===== src/rtl/rs_alloc_unit.sv =====
// ============================================================================
//  Module      : rs_alloc_unit
//  Description : Reservation-station entry allocator. Tracks the busy vector,
//                selects up to two free entries per cycle, frees on issue and
//                clears the whole station on flush.
//  Revision    : 1.0 - initial release
// ============================================================================
`default_nettype none

module rs_alloc_unit #(
    parameter int ENTNUM = 8,
    parameter int ENTSEL = 3
) (
    input  logic              clk,
    input  logic              reset_n,
    input  logic              req1,
    input  logic              req2,
    input  logic [1:0]        reqnum,
    input  logic              dispatch_valid,
    input  logic              issue_valid,
    input  logic [ENTSEL-1:0] issue_ent,
    input  logic              flush,
    output logic              allocatable,
    output logic [ENTSEL-1:0] alloc_ent1,
    output logic [ENTSEL-1:0] alloc_ent2,
    output logic [ENTNUM-1:0] busy_vec,
    output logic [ENTSEL:0]   free_cnt
);

    localparam logic [ENTSEL:0]   c_full_cnt = (ENTSEL+1)'(ENTNUM);
    localparam logic [ENTNUM-1:0] c_one_hot0 = ENTNUM'(1);

    logic [ENTSEL-1:0] w_f0;
    logic [ENTSEL-1:0] w_f1;
    logic [ENTNUM-1:0] w_alloc_mask;
    logic [ENTNUM-1:0] w_issue_mask;
    logic [ENTNUM-1:0] w_busy_next;
    logic [ENTSEL:0]   w_busy_pop;
    logic [ENTSEL:0]   w_free_next;
    logic              w_grant;

    // Lowest and second-lowest free index; both stay 0 when not present.
    always_comb begin
        int seen;
        w_f0 = '0;
        w_f1 = '0;
        seen = 0;
        for (int i = 0; i < ENTNUM; i++) begin
            if (!busy_vec[i]) begin
                if (seen == 0) begin
                    w_f0 = ENTSEL'(i);
                end else if (seen == 1) begin
                    w_f1 = ENTSEL'(i);
                end
                seen = seen + 1;
            end
        end
    end

    assign allocatable = (free_cnt >= (ENTSEL+1)'(reqnum));

    // A lone slot-2 request takes the lowest free entry.
    assign alloc_ent1 = w_f0;
    assign alloc_ent2 = (req2 && !req1) ? w_f0 : w_f1;

    assign w_grant = dispatch_valid && allocatable && !flush;

    always_comb begin
        w_alloc_mask = '0;
        if (w_grant) begin
            if (req1) begin
                w_alloc_mask = w_alloc_mask | (c_one_hot0 << alloc_ent1);
            end
            if (req2) begin
                w_alloc_mask = w_alloc_mask | (c_one_hot0 << alloc_ent2);
            end
        end
    end

    assign w_issue_mask = issue_valid ? (c_one_hot0 << issue_ent) : '0;

    always_comb begin
        if (flush) begin
            w_busy_next = '0;
        end else begin
            w_busy_next = (busy_vec & ~w_issue_mask) | w_alloc_mask;
        end
    end

    always_comb begin
        w_busy_pop = '0;
        for (int i = 0; i < ENTNUM; i++) begin
            w_busy_pop = w_busy_pop + (ENTSEL+1)'(w_busy_next[i]);
        end
    end

    assign w_free_next = c_full_cnt - w_busy_pop;

    // Busy vector and free count update together so they never disagree.
    always_ff @(posedge clk or negedge reset_n) begin
        if (!reset_n) begin
            busy_vec <= '0;
            free_cnt <= c_full_cnt;
        end else begin
            busy_vec <= w_busy_next;
            free_cnt <= w_free_next;
        end
    end

endmodule

`default_nettype wire


===== config.mk =====
export PLATFORM = ihp-sg13g2
export DESIGN_NAME = rs_alloc_unit
export DESIGN_NICKNAME = d
export VERILOG_FILES = /design/src/rtl/rs_alloc_unit.sv
export SDC_FILE = /design/constraint.sdc
export NUM_CORES = 1
export LEC_CHECK = 0
export BUFFER_PORTS_ARGS = -buffer_cell sg13g2_buf_2
export CORE_MARGIN = 22
export CORE_UTILIZATION = 46
export DETAILED_ROUTE_END_ITERATION = 10
export PLACE_DENSITY_LB_ADDON = 0.12
export SLEW_MARGIN = 20
export SYNTH_ARGS = -nofsm -noshare
export SYNTH_HDL_FRONTEND = slang
export SYNTH_SLANG_ARGS = --single-unit

===== constraint.sdc =====
create_clock -name clk -period 2.8 [get_ports clk]
set_clock_uncertainty 0.1 [all_clocks]
set_input_delay 0.28 -clock clk [delete_from_list [all_inputs] [get_ports clk]]
set_output_delay 0.28 -clock clk [all_outputs]
set_load 0.03 [all_outputs]

Yosys cells after proc, flatten, opt, wreduce, memory -nomap -nowiden
Index checks and enable logic that the tools add are counted.
{ "classes": {"addsub": 14, "order_cmp": 1, "eq_ne": 7, "shift": 3, "mux": 49, "n_bitwise": 4, "reduce_logical": 12} }
{ "op_table": {"columns": ["cell", "n"], "rows": [
  ["32-bit by 2-bit equality test with 1-bit output (second input constant)", 7],
  ["32-bit logical NOT", 7],
  ["32-bit by 2-bit adder with 32-bit output (second input constant)", 6],
  ["32-bit two-way mux", 6],
  ["3-bit two-way mux", 32],
  ["8-bit two-way mux", 6],
  ["1-bit by 3-bit left shift with 8-bit output (first input constant)", 3],
  ["4-bit by 1-bit adder with 4-bit output", 4],
  ["8-bit OR", 2],
  ["8-bit AND", 1],
  ["8-bit NOT", 1],
  ["1-bit two-way mux", 5],
  ["3-bit by 1-bit adder with 4-bit output", 1],
  ["4-bit by 2-bit >= comparator with 1-bit output", 1],
  ["4-bit subtractor (first input constant)", 1],
  ["2-bit by 1-bit adder with 3-bit output", 1],
  ["1-bit logical AND", 3],
  ["1-bit by 1-bit adder with 2-bit output", 1],
  ["1-bit logical NOT", 2]
]} }
{ "word_totals": {"ff_bits": 12, "input_bits": 12, "output_inout_bits": 19, "word_cells": 92} }

Depth between registers and ports, before layout
Gate-level depths: netlist of the first run.
{ "depth": {"ltp_word": 38, "ltp_mapped": 16, "depth_no_buf": 14} }

Worst setup path after synthesis of the first run
Ideal clock, no wire load.
{ "synth_timing": {"path_type": "register -> register", "from": "register busy_vec[1]", "to": "register free_cnt[2]", "setup_ns": 0.125, "t_arrival_ns": 2.627, "required_time_ns": 2.575, "slack_ns": -0.052, "stages_incl_launch_ff": 15, "n_path_buf": 1, "synth_period_minus_slack_ns": 2.852, "cell_sequence": "dfrbpq_1 xnor2_1 xnor2_1 xnor2_1 mux2_2 a221oi_1 nor2b_1 a21o_1 buf_2 xnor2_1 a221oi_1 a22oi_1 or4_1 nand2b_2 xnor2_1"} }
{ "synth_via": {"word_cells_on_any_way": 74, "classes_between": "add/sub (13); eq/ne (6); shift (2); mux (44); bitwise (3); reduce/logical (6)"} }
{ "synth_lines": {"columns": ["element", "line_no", "text"], "rows": [
  ["start: declaration", "26", "output logic [ENTNUM-1:0] busy_vec,"],
  ["start signal: assignment", "105", "busy_vec <= w_busy_next;"],
  ["32-bit two-way mux (*)", "49", "if (!busy_vec[i]) begin"],
  ["parallel branches: the longest is 19 deep, another holds 32-bit by 2-bit adder with 32-bit output", null, null],
  ["3-bit two-way mux (*)", "64", "assign alloc_ent2 = (req2 && !req1) ? w_f0 : w_f1;"],
  ["named net alloc_ent2[1]", "25", "output logic [ENTSEL-1:0] alloc_ent2,"],
  ["1-bit by 3-bit left shift with 8-bit output (*)", "75", "w_alloc_mask = w_alloc_mask | (c_one_hot0 << alloc_ent2);"],
  ["8-bit OR (*)", "75", null],
  ["8-bit two-way mux (*)", "74", "if (req2) begin"],
  ["8-bit two-way mux (*)", "70", "if (w_grant) begin"],
  ["8-bit OR (*)", "86", "w_busy_next = (busy_vec & ~w_issue_mask) | w_alloc_mask;"],
  ["8-bit two-way mux (*)", "83", "if (flush) begin"],
  ["named net w_busy_next[3]", "37", "logic [ENTNUM-1:0] w_busy_next;"],
  ["3-bit by 1-bit adder with 4-bit output (*)", "93", "w_busy_pop = w_busy_pop + (ENTSEL+1)'(w_busy_next[i]);"],
  ["4-bit by 1-bit adder with 4-bit output (*) (4 in series)", "93", null],
  ["4-bit subtractor (*)", "97", "assign w_free_next = c_full_cnt - w_busy_pop;"],
  ["named net w_free_next[2]", "39", "logic [ENTSEL:0] w_free_next;"],
  ["end signal: assignment", "103", "free_cnt <= c_full_cnt;"],
  ["end signal: assignment", "106", "free_cnt <= w_free_next;"],
  ["end: declaration", "27", "output logic [ENTSEL:0] free_cnt"]
]} }
Mark *: on every way through the listed nets, which the timed path passes. The select of a mux whose other input is x is not followed.

Worst setup path after layout of the first run
{ "layout_timing": {"from": "register busy_vec[3]", "to": "register free_cnt[2]"} }
{ "layout_via": {"elab_chain_cells": 29, "word_cells_on_any_way": 56, "classes_between": "add/sub (11); eq/ne (4); shift (2); mux (32); bitwise (3); reduce/logical (4)"} }
{ "layout_lines": {"columns": ["element", "line_no"], "rows": [
  ["parallel branches: the longest is 17 deep, another holds 32-bit by 2-bit adder with 32-bit output", null],
  ["8-bit two-way mux (*)", "74"],
  ["8-bit two-way mux (*)", "70"],
  ["8-bit OR (*)", "86"],
  ["8-bit two-way mux (*)", "83"],
  ["named net w_busy_next[1]", "37"],
  ["1-bit by 1-bit adder with 2-bit output (*)", "93"],
  ["2-bit by 1-bit adder with 3-bit output (*)", "93"],
  ["3-bit by 1-bit adder with 4-bit output (*)", "93"],
  ["4-bit by 1-bit adder with 4-bit output (*) (4 in series)", "93"],
  ["4-bit subtractor (*)", "97"],
  ["named net w_free_next[2]", "39"]
]} }
Marked as above.

==> results of run 1 <==
[worst max-delay path, delay by kind of cell, from the launching register on]
| kind | cells | cell delay, ns |
|---|---|---|
| AO/OA/AOI/OAI | 4 | 0.69 |
| AND/OR/NAND/NOR | 5 | 0.59 |
| XOR/XNOR | 3 | 0.39 |
| flip-flops | 1 | 0.26 |
| buffers and inverters | 2 | 0.26 |
| multiplexers | 1 | 0.23 |
[registers in the layout, indices dropped and copies added, names as in the netlist]
name	count
free_cnt	4
busy_vec	8
[metal layers]
metal | global-route usage, % | share of wire (%)
Metal2 | 16.33 | 59
Metal3 | 8.388 | 39
Metal4 | 0 | 2.1
Metal5 | 0 | 0
[stage by stage]
stage                     utilization, %  power [mW]  cell area [µm²]
after CTS                          54.56      0.7053             2972
after global placement             53.76      0.6355             2928
after detailed placement           53.76      0.6348             2928
after global routing               55.00      0.7444             2996
final                              55.00      0.7014             2996
after floorplan                        -      0.5437             2674
[logic make-up after synthesis]
logic type             Yosys count  synth area share [%]
AO/OA/AOI/OAI                   61                 24.69
AND/OR/NAND/NOR                108                 35.79
multiplexers                     2                 1.429
buffers and inverters           25                 7.892
flip-flops                      12                 22.04
XOR/XNOR                        15                 8.164
[final cells by class]
| type | count | area share, % |
|---|---|---|
| Timing Repair Buffer | 47 | 13.26 |
| Sequential cell | 12 | 19.75 |
| Clock buffer | 3 | 1.454 |
| Multi-Input combinational cell | 186 | 62.51 |
| Inverter | 16 | 3.028 |
[cell usage in the layout (no fill, tap or decap), types with 2 or more instances in the layout]
cell | synthesis | routed
dfrbpq_2 | 0 | 2
or2_1 | 3 | 3
nor2_1 | 26 | 26
a221oi_1 | 8 | 8
a21o_1 | 11 | 11
a21oi_1 | 17 | 17
nand4_1 | 6 | 6
nor4_1 | 3 | 3
or4_1 | 2 | 2
inv_1 | 14 | 14
xnor2_1 | 14 | 14
dfrbpq_1 | 12 | 10
nor2b_1 | 6 | 5
nand3_1 | 14 | 14
nand3b_1 | 2 | 2
inv_2 | 2 | 2
buf_4 | 0 | 3
nand2_1 | 20 | 20
nor3_1 | 5 | 5
buf_2 | 3 | 31
and2_1 | 7 | 7
nand2b_1 | 7 | 7
buf_1 | 3 | 16
o21ai_1 | 17 | 17
and3_1 | 3 | 3
a22oi_1 | 6 | 6
[worst paths after layout]
path	from	end	slack, ns	depth (start not counted)
max	busy_vec[3]	free_cnt[2]	0.16	15
min	reset_n	free_cnt[0]	0.22	1
max reg2reg	busy_vec[3]	free_cnt[2]	0.16	15
min reg2reg	busy_vec[7]	busy_vec[7]	0.39	2
max in group asynchronous	reset_n	busy_vec[6]	2.11	2
min in group clk	flush	busy_vec[7]	0.23	2
[power by group through the flow]
stage                     combinational [mW]  sequential [mW]  clock, mW
after detailed placement               0.336            0.299          0
after CTS                              0.337            0.296     0.0725
after global placement                 0.336            0.299          0
after global routing                   0.368            0.298     0.0782
after floorplan                        0.222            0.321          0
final                                  0.335            0.296     0.0702
[repair_timing]
item | 4_1_cts | 5_1_grt
setup buffers | 0 | 3
endpoints found under the hold margin | 0 | 0
endpoints found under the setup margin | 0 | 2
==> summary.txt, run 1 <==
Finish
  • Fillers: 348
  • Register area: 591.5 µm²
  • Fraction of layout cells with a size suffix above 1: 17.05%
  • Layout area overhead: 12.31%
  • Non-Filler Instances: 264
  • Ant diodes: 0
  • Area of the multi-input gates: 0.001872 mm²
  • Nets: 278

Placement
  • IO buf count: 30
  • Post-Place Worst Slack: 0.1455 ns
  • Final HPWL DP: 5174 µm
  • Placed cells: 258
  • Routability Congestion: 0.4557

Routing
  • Total Wirelength: 6145 µm
  • Metal2 WL: 3598 µm
  • DR DRC count: 0
  • WL per Instance: 23.28 µm
  • Metal3 wire length: 2416 µm
  • Initial drt markers: 108
  • DR vias/cell: 6.299
  • Drt first pass iters: 6
  • Post-route ant nets: 0
  • Vias: 1663
  • Metal4 routed WL: 130 µm

Floorplanning
  • Starting Density: 48.97%
  • Ports: 31
  • Die Wd: 120.1 µm
  • Row count: 19
  • TAP cells: 0
  • Die ar.: 0.01443 mm²
  • Core Box Area: 0.005447 mm²
  • Die Y: 120.1 µm

Critical path
  • Slowest-stage cell, CP: dfrbpq_1
  • CP required: 2.75 ns
  • Worst setup SP type: flop
  • Worst setup EP type: flop
  • Worst path max stage delay: 0.26 ns
  • Critical-path maximum fanout: 8
  • WS Path Type: reg2reg
  • Crit path DAT: 2.59 ns
  • Worst path cell trace: xnor2_1 -> xnor2_1 -> mux2_1 -> a221oi_1 -> a221oi_1 -> buf_2 -> nor2_1 -> a21oi_1 -> inv_2 -> nor2_2 -> a221oi_1 -> nor2_1 -> or4_1 -> nand2b_2 -> xnor2_1

Global route
  • First-pass GRT wire length: 9856 µm
  • GR Util All Layers: 5.923%
  • Pin count of the biggest net entering global routing: 9
  • Vias in the first global route: 1606
  • Congestion Overflow GR: 0
  • Initial antenna violation count: 0

Synthesis
  • Ys Warns: 1
  • Most numerous cell in the Yosys netlist: nor2_1
  • Post-Synthesis Cells: 223
  • Post-synthesis cell type count: 34
  • Largest cells by area after synthesis: dfrbpq_1, xnor2_1, nor2_1, a21oi_1, o21ai_1
  • Mapped Avg Cell Area: 11.96 µm²
  • Post-synthesis sequential area ratio: 22.04%
  • Biggest area consumer among synthesized cells: dfrbpq_1
  • Post-synthesis cell area: 0.002667 mm²
  • Commonest cells in the synthesized netlist: nor2_1, nand2_1, a21oi_1, o21ai_1
  • #FFs+latches synth: 12
  • Net Count, Synth: 235
  • Top cell type's share of synthesized area: 22.04%
  • Synth Flop Type: dfrbpq_1

Clock tree
  • Worst skew pair latency: 0.17 ns
  • Clk slew on worst S/H paths: 0.04 ns
  • H-tree depth: 1
  • CTS Buffer Depth: 2
  • Cts hold-fix bufs: 0
  • CTS tree: done
  • TritonCTS buffer count: 3
  • PostCTS Resize Cnt: 0
  • Total clock sinks: 12
  • CTS Root Cell: buf_4

Timing
  • Period utilization: 94.37%
  • Minimum clock period: 2.642 ns
  • Final setup TNS: 0 ns
  • Max Transition Viols Final: 0
  • Final setup margin: 0.1577 ns
  • FMAX: 0.3785 GHz
  • Final Setup Violations: 0
  • Fin. Hold Viols: 0
  • Slew headroom: 88.56%
  • Final hold slack: 0.2164 ns
  • Worst-Margin Slew: 0.2868 ns
  • Pins over their fanout limit: 0

Power and ir drop
  • Peak VDD IR: 1698 µV
  • Power Density: 234.1 mW/mm²
  • Sw power: 0.2457 mW
  • Lkg Pwr: 160.9 nW
  • Internal power: 0.4555 mW
  • Clock share of power: 10.0%
  • Switching share of power: 35.03%
  • Sequential share of power: 42.2%
  • Logic pwr share: 47.8%

Run status
  • Outcome: complete, no violations

Flow run
  • Maxcap violations: 0

Hold path
  • Worst hold path type: in2async
(Power assumes the default switching activity.)
==> run 2: changes to the inputs <==
--- a/config.mk
+++ b/config.mk
@@ -7,8 +7,9 @@
 export LEC_CHECK = 0
 export BUFFER_PORTS_ARGS = -buffer_cell sg13g2_buf_2
 export CORE_MARGIN = 22
-export CORE_UTILIZATION = 46
+export CORE_UTILIZATION = 42
 export DETAILED_ROUTE_END_ITERATION = 10
+export GPL_TIMING_DRIVEN = 0
 export PLACE_DENSITY_LB_ADDON = 0.12
 export SLEW_MARGIN = 20
 export SYNTH_ARGS = -nofsm -noshare
==> run 2 against run 1 <==
  * First-iteration DRC count decreased by 1.9%
  * Hold slack better by 0.026 ns
  * Setup slack about the same
  * Critical path type unchanged
  * Total power is 3.8% higher
  * Clock power increased by 8.7%
  * Critical path depth increased by 1
  * Via count grew 5.0%
  * Combinational power up 6.6%
  * Sequential power barely moved
  * Largest power group unchanged
  * Sequential share of layout area decreased by 1.2 points
==> summary.txt, run 2 (synthesis gave the netlist of run 1 again) <==
Timing
  • Final setup TNS: 0 ns (unchanged)
  • Worst-Margin Slew: 0.2787 ns (was 0.2868 ns)
  • Fin. Hold Viols: 0 (unchanged)
  • Pins over their fanout limit: 0 (unchanged)
  • Final hold slack: 0.2426 ns (was 0.2164 ns)
  • Max Transition Viols Final: 0 (unchanged)
  • FMAX: 0.3784 GHz (was 0.3785 GHz)
  • Minimum clock period: 2.643 ns (was 2.642 ns)
  • Final Setup Violations: 0 (unchanged)
  • Slew headroom: 88.89% (was 88.56%)
  • Period utilization: 94.38% (was 94.37%)

Critical path
  • Worst setup SP type: flop (unchanged)
  • WP buf/inv: 4 (was 2)
  • Worst Setup SP: busy_vec[4] (was busy_vec[3])
  • CP required: 2.75 ns (about the same)
  • Delay-heaviest family, CP: simple AND/OR/NAND/NOR gates (was compound AO/OA/AOI/OAI gates)
  • Critical-path maximum fanout: 8 (unchanged)
  • Worst path max stage delay: 0.26 ns (about the same)
  • WS Path Type: reg2reg (unchanged)
  • Worst path cell trace: buf_8 -> buf_2 -> nand3_1 -> buf_1 -> nor4_1 -> a22oi_1 -> a22oi_1 -> nor2_1 -> a21oi_2 -> inv_2 -> or2_1 -> a221oi_1 -> nor2_1 -> or4_1 -> nand2b_2 -> xnor2_1 (was xnor2_1 -> xnor2_1 -> mux2_1 -> a221oi_1 -> a221oi_1 -> buf_2 -> nor2_1 -> a21oi_1 -> inv_2 -> nor2_2 -> a221oi_1 -> nor2_1 -> or4_1 -> nand2b_2 -> xnor2_1)
  • Crit path DAT: 2.59 ns (about the same)
  • R2R Path Start: busy_vec[4] (was busy_vec[3])
  • Slowest-stage cell, CP: a22oi_1 (was dfrbpq_1)
  • Worst setup EP type: flop (unchanged)

Clock tree
  • Worst skew pair latency: 0.16 ns (was 0.17 ns)
  • TritonCTS buffer count: 3 (unchanged)
  • CTS Root Cell: buf_4 (unchanged)
  • Clk slew on worst S/H paths: 0.04 ns (about the same)
  • CTS tree: done (unchanged)
  • H-tree depth: 1 (unchanged)
  • CTS Buffer Depth: 2 (unchanged)
  • Total clock sinks: 12 (unchanged)

Placement
  • Cell Area, Placed: 0.003005 mm² (was 0.002928 mm²)
  • Routability Congestion: 0.4735 (was 0.4557)
  • Placed cells: 261 (was 258)
  • Final HPWL DP: 5190 µm (was 5174 µm)
  • IO buf count: 30 (unchanged)

Run status
  • Outcome: complete, no violations (unchanged)

Power and ir drop
  • Pwr Total: 0.7283 mW (was 0.7014 mW)
  • Power Density: 226.4 mW/mm² (was 234.1 mW/mm²)
  • Peak VDD IR: 2892 µV (was 1698 µV)
  • Lkg Pwr: 186.8 nW (was 160.9 nW)

Routing
  • WL per Instance: 23.60 µm (was 23.28 µm)
  • Drt first pass iters: 4 (was 6)
  • Initial drt markers: 106 (was 108)
  • Post-route ant nets: 0 (unchanged)
  • Vias: 1746 (was 1663)
  • DR DRC count: 0 (unchanged)
  • Total Wirelength: 6561 µm (was 6145 µm)
  • DR vias/cell: 6.281 (was 6.299)

Finish
  • Non-Filler Instances: 278 (was 264)
  • Fillers: 371 (was 348)
  • Max FFs per register: 8 (unchanged)
  • Fraction of layout cells with a size suffix above 1: 24.82% (was 17.05%)
  • Commonest non-fill, non-tap cells in the layout: buf_2, nor2_1, nand2_1 (unchanged)
  • Layout area overhead: 20.61% (was 12.31%)
  • Register area: 595.1 µm² (was 591.5 µm²)
  • Ant diodes: 0 (unchanged)
  • Area of the multi-input gates: 0.001903 mm² (was 0.001872 mm²)
  • Nets: 291 (was 278)
  • Commonest non-fill, non-tap cell in the layout: buf_2 (unchanged)
  • Largest register by flop count: busy_vec (unchanged)
  • Design area: 0.003217 mm² (was 0.002996 mm²)
  • Regs by FF count: busy_vec: 8 flops, free_cnt: 4 flops (unchanged)

Global route
  • Congestion Overflow GR: 0 (unchanged)
  • Vias in the first global route: 1716 (was 1606)
  • First-pass GRT wire length: 10350 µm (was 9856 µm)
  • Pin count of the biggest net entering global routing: 9 (unchanged)
  • Initial antenna violation count: 0 (unchanged)
  • GR Util All Layers: 5.683% (was 5.923%)

Floorplanning
  • Ports: 31 (unchanged)
  • TAP cells: 0 (unchanged)
  • Die ar.: 0.01530 mm² (was 0.01443 mm²)
  • Die Wd: 123.7 µm (was 120.1 µm)
  • Core Box Area: 0.005988 mm² (was 0.005447 mm²)
  • Die Y: 123.7 µm (was 120.1 µm)
  • Row count: 20 (was 19)
  • Starting Density: 44.55% (was 48.97%)

Hold path
  • Worst hold path type: in2reg (was in2async)
  • Hold wc startpoint: flush

Flow run
  • Maxcap violations: 0 (unchanged)
-- run 2: worst reg2reg max path, stage by stage (launching register included) --
cell,delay (ns)
dfrbpq_2,0.21
buf_8,0.08
buf_2,0.13
nand3_1,0.12
buf_1,0.09
nor4_1,0.24
a22oi_1,0.16
a22oi_1,0.26
nor2_1,0.13
a21oi_2,0.13
inv_2,0.10
or2_1,0.13
a221oi_1,0.13
nor2_1,0.06
or4_1,0.23
nand2b_2,0.12
xnor2_1,0.09
-- run 2: routing by layer --
layer   global-route usage (%)  wire length [µm]
Metal4                       0               170
Metal5                       0                 0
Metal2                   15.05              3702
Metal3                   8.515              2688
-- run 2: worst paths after layout --
path | cells past startpoint | end | slack [ns]
max | 16 | free_cnt[2] | 0.16
min | 2 | busy_vec[7] | 0.24
max reg2reg | 16 | free_cnt[2] | 0.16
min reg2reg | 2 | busy_vec[7] | 0.39
max in group asynchronous | 2 | busy_vec[6] | 2.15
min in group asynchronous | 2 | busy_vec[2] | 0.31
-- run 2: stage by stage --
stage | setup WS [ns] | util (%)
2_1_floorplan | 0.009370 | -
3_3_place_gp | -0.03320 | 49.21
3_5_place_dp | -0.2660 | 50.18
4_1_cts | 0.01740 | 51.79
5_1_grt | -0.004154 | 53.73
6_report | 0.1573 | 53.73
-- run 2: repair_timing --
| item | 4_1_cts | 5_1_grt |
|---|---|---|
| resized for setup | 3 | 12 |
| pin swaps | 4 | 6 |
| endpoints found under the setup margin | 3 | 4 |
| setup buffers | 4 | 9 |
| hold buffers | 0 | 0 |
-- run 2: area by class of cell --
class | count | area share (%)
timing repair buffer | 51 | 14.16
multi-input combinational | 186 | 59.17
clock buffer | 4 | 1.579
sequential | 12 | 18.50
inverter | 16 | 2.876
buffer | 9 | 3.722
-- run 2: power breakdown --
group | internal (mW) | switching, mW
combinational | 0.148 | 0.209
sequential | 0.282 | 0.0133
clock | 0.0433 | 0.0328
==> run 3: changes to the inputs <==
--- a/config.mk
+++ b/config.mk
@@ -8,6 +8,7 @@
 export BUFFER_PORTS_ARGS = -buffer_cell sg13g2_buf_2
 export CORE_MARGIN = 22
 export CORE_UTILIZATION = 42
+export CTS_CLUSTER_DIAMETER = 30
 export DETAILED_ROUTE_END_ITERATION = 10
 export GPL_TIMING_DRIVEN = 0
 export PLACE_DENSITY_LB_ADDON = 0.12
==> constraint.sdc (replaced) <==
create_clock -name clk -period 2.7 [get_ports clk]
set_clock_uncertainty 0.1 [all_clocks]
set_input_delay 0.27 -clock clk [delete_from_list [all_inputs] [get_ports clk]]
set_output_delay 0.27 -clock clk [all_outputs]
set_load 0.03 [all_outputs]
==> run 3 against run 2 <==
  * Register-to-register slack got worse by 0.06 ns
  * Combinational power rose by 10%
  * Die area did not move
  * Hold slack got worse by 0.0029 ns
  * Sequential share of layout area fell by 0.59 points
  * Cell count grew 2.2%
  * Final area rose by 3.3%
  * Critical path depth is the same
  * Wire length increased by 1.2%
  * Fmax grew 1.4%
  * Clock power up 4.1%
==> summary.txt, run 3 (synthesis gave the netlist of run 1 again) <==
Clock tree
  • H-tree depth: 1 (unchanged)
  • Total clock sinks: 12 (unchanged)
  • Clk slew on worst S/H paths: 0.04 ns (about the same)
  • Cts hold-fix bufs: 0 (unchanged)
  • TritonCTS buffer count: 3 (unchanged)
  • Worst skew pair latency: 0.17 ns (was 0.16 ns)
  • CTS tree: done (unchanged)
  • CTS Root Cell: buf_4 (unchanged)
  • CTS Buffer Depth: 2 (unchanged)

Critical path
  • Crit path DAT: 2.56 ns (was 2.59 ns)
  • Worst Setup SP: busy_vec[1] (was busy_vec[4])
  • Reg2Reg Depth: 16 (unchanged)
  • R2r endpoint: free_cnt[2] (unchanged)
  • Levels on crit path: 16 (unchanged)
  • R2R Path Start: busy_vec[1] (was busy_vec[4])
  • WP buf/inv: 3 (was 4)
  • CP required: 2.65 ns (was 2.75 ns)
  • Delay-heaviest family, CP: XOR/XNOR gates (was simple AND/OR/NAND/NOR gates)
  • End point of the critical path: free_cnt[2] (unchanged)
  • Worst setup SP type: flop (unchanged)
  • Worst setup EP type: flop (unchanged)
  • WS Path Type: reg2reg (unchanged)
  • Worst path cell trace: xnor2_1 -> xnor2_1 -> xnor2_1 -> mux2_2 -> a221oi_1 -> buf_2 -> nor2b_2 -> a21o_1 -> buf_8 -> buf_4 -> xnor2_1 -> a221oi_1 -> a22oi_1 -> or4_1 -> nand2b_2 -> xnor2_1 (was buf_8 -> buf_2 -> nand3_1 -> buf_1 -> nor4_1 -> a22oi_1 -> a22oi_1 -> nor2_1 -> a21oi_2 -> inv_2 -> or2_1 -> a221oi_1 -> nor2_1 -> or4_1 -> nand2b_2 -> xnor2_1)
  • Slowest-stage cell, CP: mux2_2 (was a22oi_1)
  • Critical-path maximum fanout: 8 (unchanged)
  • R2R setup slack: 0.09 ns (was 0.16 ns)
  • CP dominant cell by count: xnor2_1
  • Worst path max stage delay: 0.24 ns (was 0.26 ns)

Placement
  • Post-Place Worst Slack: -0.3633 ns (was -0.2660 ns)
  • Placed cells: 261 (unchanged)
  • IO buf count: 30 (unchanged)
  • Routability Congestion: 0.4733 (was 0.4735)
  • Final HPWL DP: 5210 µm (was 5190 µm)
  • Cell Area, Placed: 0.003023 mm² (was 0.003005 mm²)

Finish
  • Ant diodes: 0 (unchanged)
  • Fraction of layout cells with a size suffix above 1: 25.00% (was 24.82%)
  • Util after Layout: 55.48% (was 53.73%)
  • Regs by FF count: busy_vec: 8 flops, free_cnt: 4 flops (unchanged)
  • Max FFs per register: 8 (unchanged)
  • Commonest non-fill, non-tap cell in the layout: buf_2 (unchanged)
  • Commonest non-fill, non-tap cells in the layout: buf_2, nor2_1, buf_1 (was buf_2, nor2_1, nand2_1)
  • Design area: 0.003322 mm² (was 0.003217 mm²)
  • Non-Filler Instances: 284 (was 278)
  • Layout area overhead: 24.56% (was 20.61%)
  • Nets: 297 (was 291)
  • Largest register by flop count: busy_vec (unchanged)

Floorplanning
  • Core Box Area: 0.005988 mm² (unchanged)
  • Die Wd: 123.7 µm (unchanged)
  • Row count: 20 (unchanged)
  • TAP cells: 0 (unchanged)
  • Die ar.: 0.01530 mm² (unchanged)
  • Ports: 31 (unchanged)
  • Die Y: 123.7 µm (unchanged)
  • Starting Density: 44.55% (unchanged)

Routing
  • DR DRC count: 0 (unchanged)
  • Initial drt markers: 87 (was 106)
  • Total Wirelength: 6641 µm (was 6561 µm)
  • WL per Instance: 23.38 µm (was 23.60 µm)
  • Drt first pass iters: 4 (unchanged)
  • Post-route ant nets: 0 (unchanged)
  • Vias: 1759 (was 1746)
  • DR vias/cell: 6.194 (was 6.281)

Timing
  • Pins over their fanout limit: 0 (unchanged)
  • Max Transition Viols Final: 0 (unchanged)
  • Minimum clock period: 2.607 ns (was 2.643 ns)
  • FMAX: 0.3837 GHz (was 0.3784 GHz)
  • Final hold slack: 0.2397 ns (was 0.2426 ns)
  • Slew headroom: 91.31% (was 88.89%)
  • Final setup TNS: 0 ns (unchanged)
  • Final setup margin: 0.09347 ns (was 0.1573 ns)
  • Period utilization: 96.54% (was 94.38%)
  • Fin. Hold Viols: 0 (unchanged)
  • Worst-Margin Slew: 0.2180 ns (was 0.2787 ns)
  • Final Setup Violations: 0 (unchanged)

Power and ir drop
  • Pwr Total: 0.7788 mW (was 0.7283 mW)
  • Internal power: 0.5057 mW (was 0.4735 mW)
  • Sequential share of power: 39.3% (was 40.5%)
  • Peak VDD IR: 1197 µV (was 2892 µV)
  • Sw power: 0.2729 mW (was 0.2546 mW)
  • Power Density: 234.4 mW/mm² (was 226.4 mW/mm²)
  • Lkg Pwr: 179.9 nW (was 186.8 nW)
  • Switching share of power: 35.04% (was 34.96%)
  • Clock share of power: 10.2% (was 10.5%)
  • Logic pwr share: 50.5% (was 49.0%)

Hold path
  • Worst hold path type: in2reg (unchanged)
  • Min-Delay Path Depth: 2 (unchanged)

Run status
  • Outcome: complete, no violations (unchanged)

Global route
  • Vias in the first global route: 1689 (was 1716)
  • Congestion Overflow GR: 0 (unchanged)
  • GR Util All Layers: 5.729% (was 5.683%)
  • First-pass GRT wire length: 10380 µm (was 10350 µm)
  • Pin count of the biggest net entering global routing: 9 (unchanged)
  • Initial antenna violation count: 0 (unchanged)

Flow run
  • Maxcap violations: 0 (unchanged)
-- run 3: cell types whose count changed in the layout (fill, tap and decap cells not counted) --
cell / delta
buf_1: +7
buf_2: -4
buf_8: +3
mux2_1: -1
mux2_2: +1
nor3_1: -1
nor3_2: +1
nor4_1: -1
nor4_2: +1
-- run 3: power groups by stage --
stage	sequential [mW]	clock [mW]	combinational, mW
after CTS	0.306	0.0801	0.365
after detailed placement	0.309	0	0.358
after global placement	0.309	0	0.354
after floorplan	0.334	0	0.231
final	0.306	0.0794	0.393
after global routing	0.308	0.0849	0.425
-- run 3: per-layer routing --
layer / vias up / routed length [µm] / track usage (%)
Metal5: - / 0 / 0
Metal3: 42 / 2698 / 8.125
Metal2: 805 / 3745 / 15.78
Metal4: 0 / 198 / 0
Metal1: 912 / - / -
-- run 3: how the worst min path moves through the flow --
stage | start | end | slack (ns)
floorplan | flush | busy_vec[7] | 0.25
global placement | busy_vec[7] | busy_vec[7] | 0.39
detailed placement | busy_vec[7] | busy_vec[7] | 0.39
CTS | flush | busy_vec[7] | 0.24
global route | flush | busy_vec[0] | 0.27
finish | flush | busy_vec[7] | 0.24
-- run 3: repair_timing --
item / CTS / global route
pin swaps: 3 / 12
resized for setup: 6 / 15
endpoints found under the setup margin: 4 / 4
gates cloned: 0 / 0
setup buffers: 3 / 17
-- run 3: final cells by class --
type	instances	area [µm²]
Sequential cell	12	595.1
Buffer	8	127.0
Fill cell	374	2665
Multi-Input combinational cell	186	1923
Timing Repair Buffer	58	533.4
Inverter	16	92.53
Clock buffer	4	50.80
-- run 3: worst reg2reg max path: stages, from the launching register on --
cell and delay [ns]:
dfrbpq_2 0.23, xnor2_1 0.16, xnor2_1 0.16, xnor2_1 0.13, mux2_2 0.24, a221oi_1 0.15
buf_2 0.12, nor2b_2 0.12, a21o_1 0.13, buf_8 0.08, buf_4 0.10, xnor2_1 0.10
a221oi_1 0.18, a22oi_1 0.08, or4_1 0.21, nand2b_2 0.12, xnor2_1 0.09
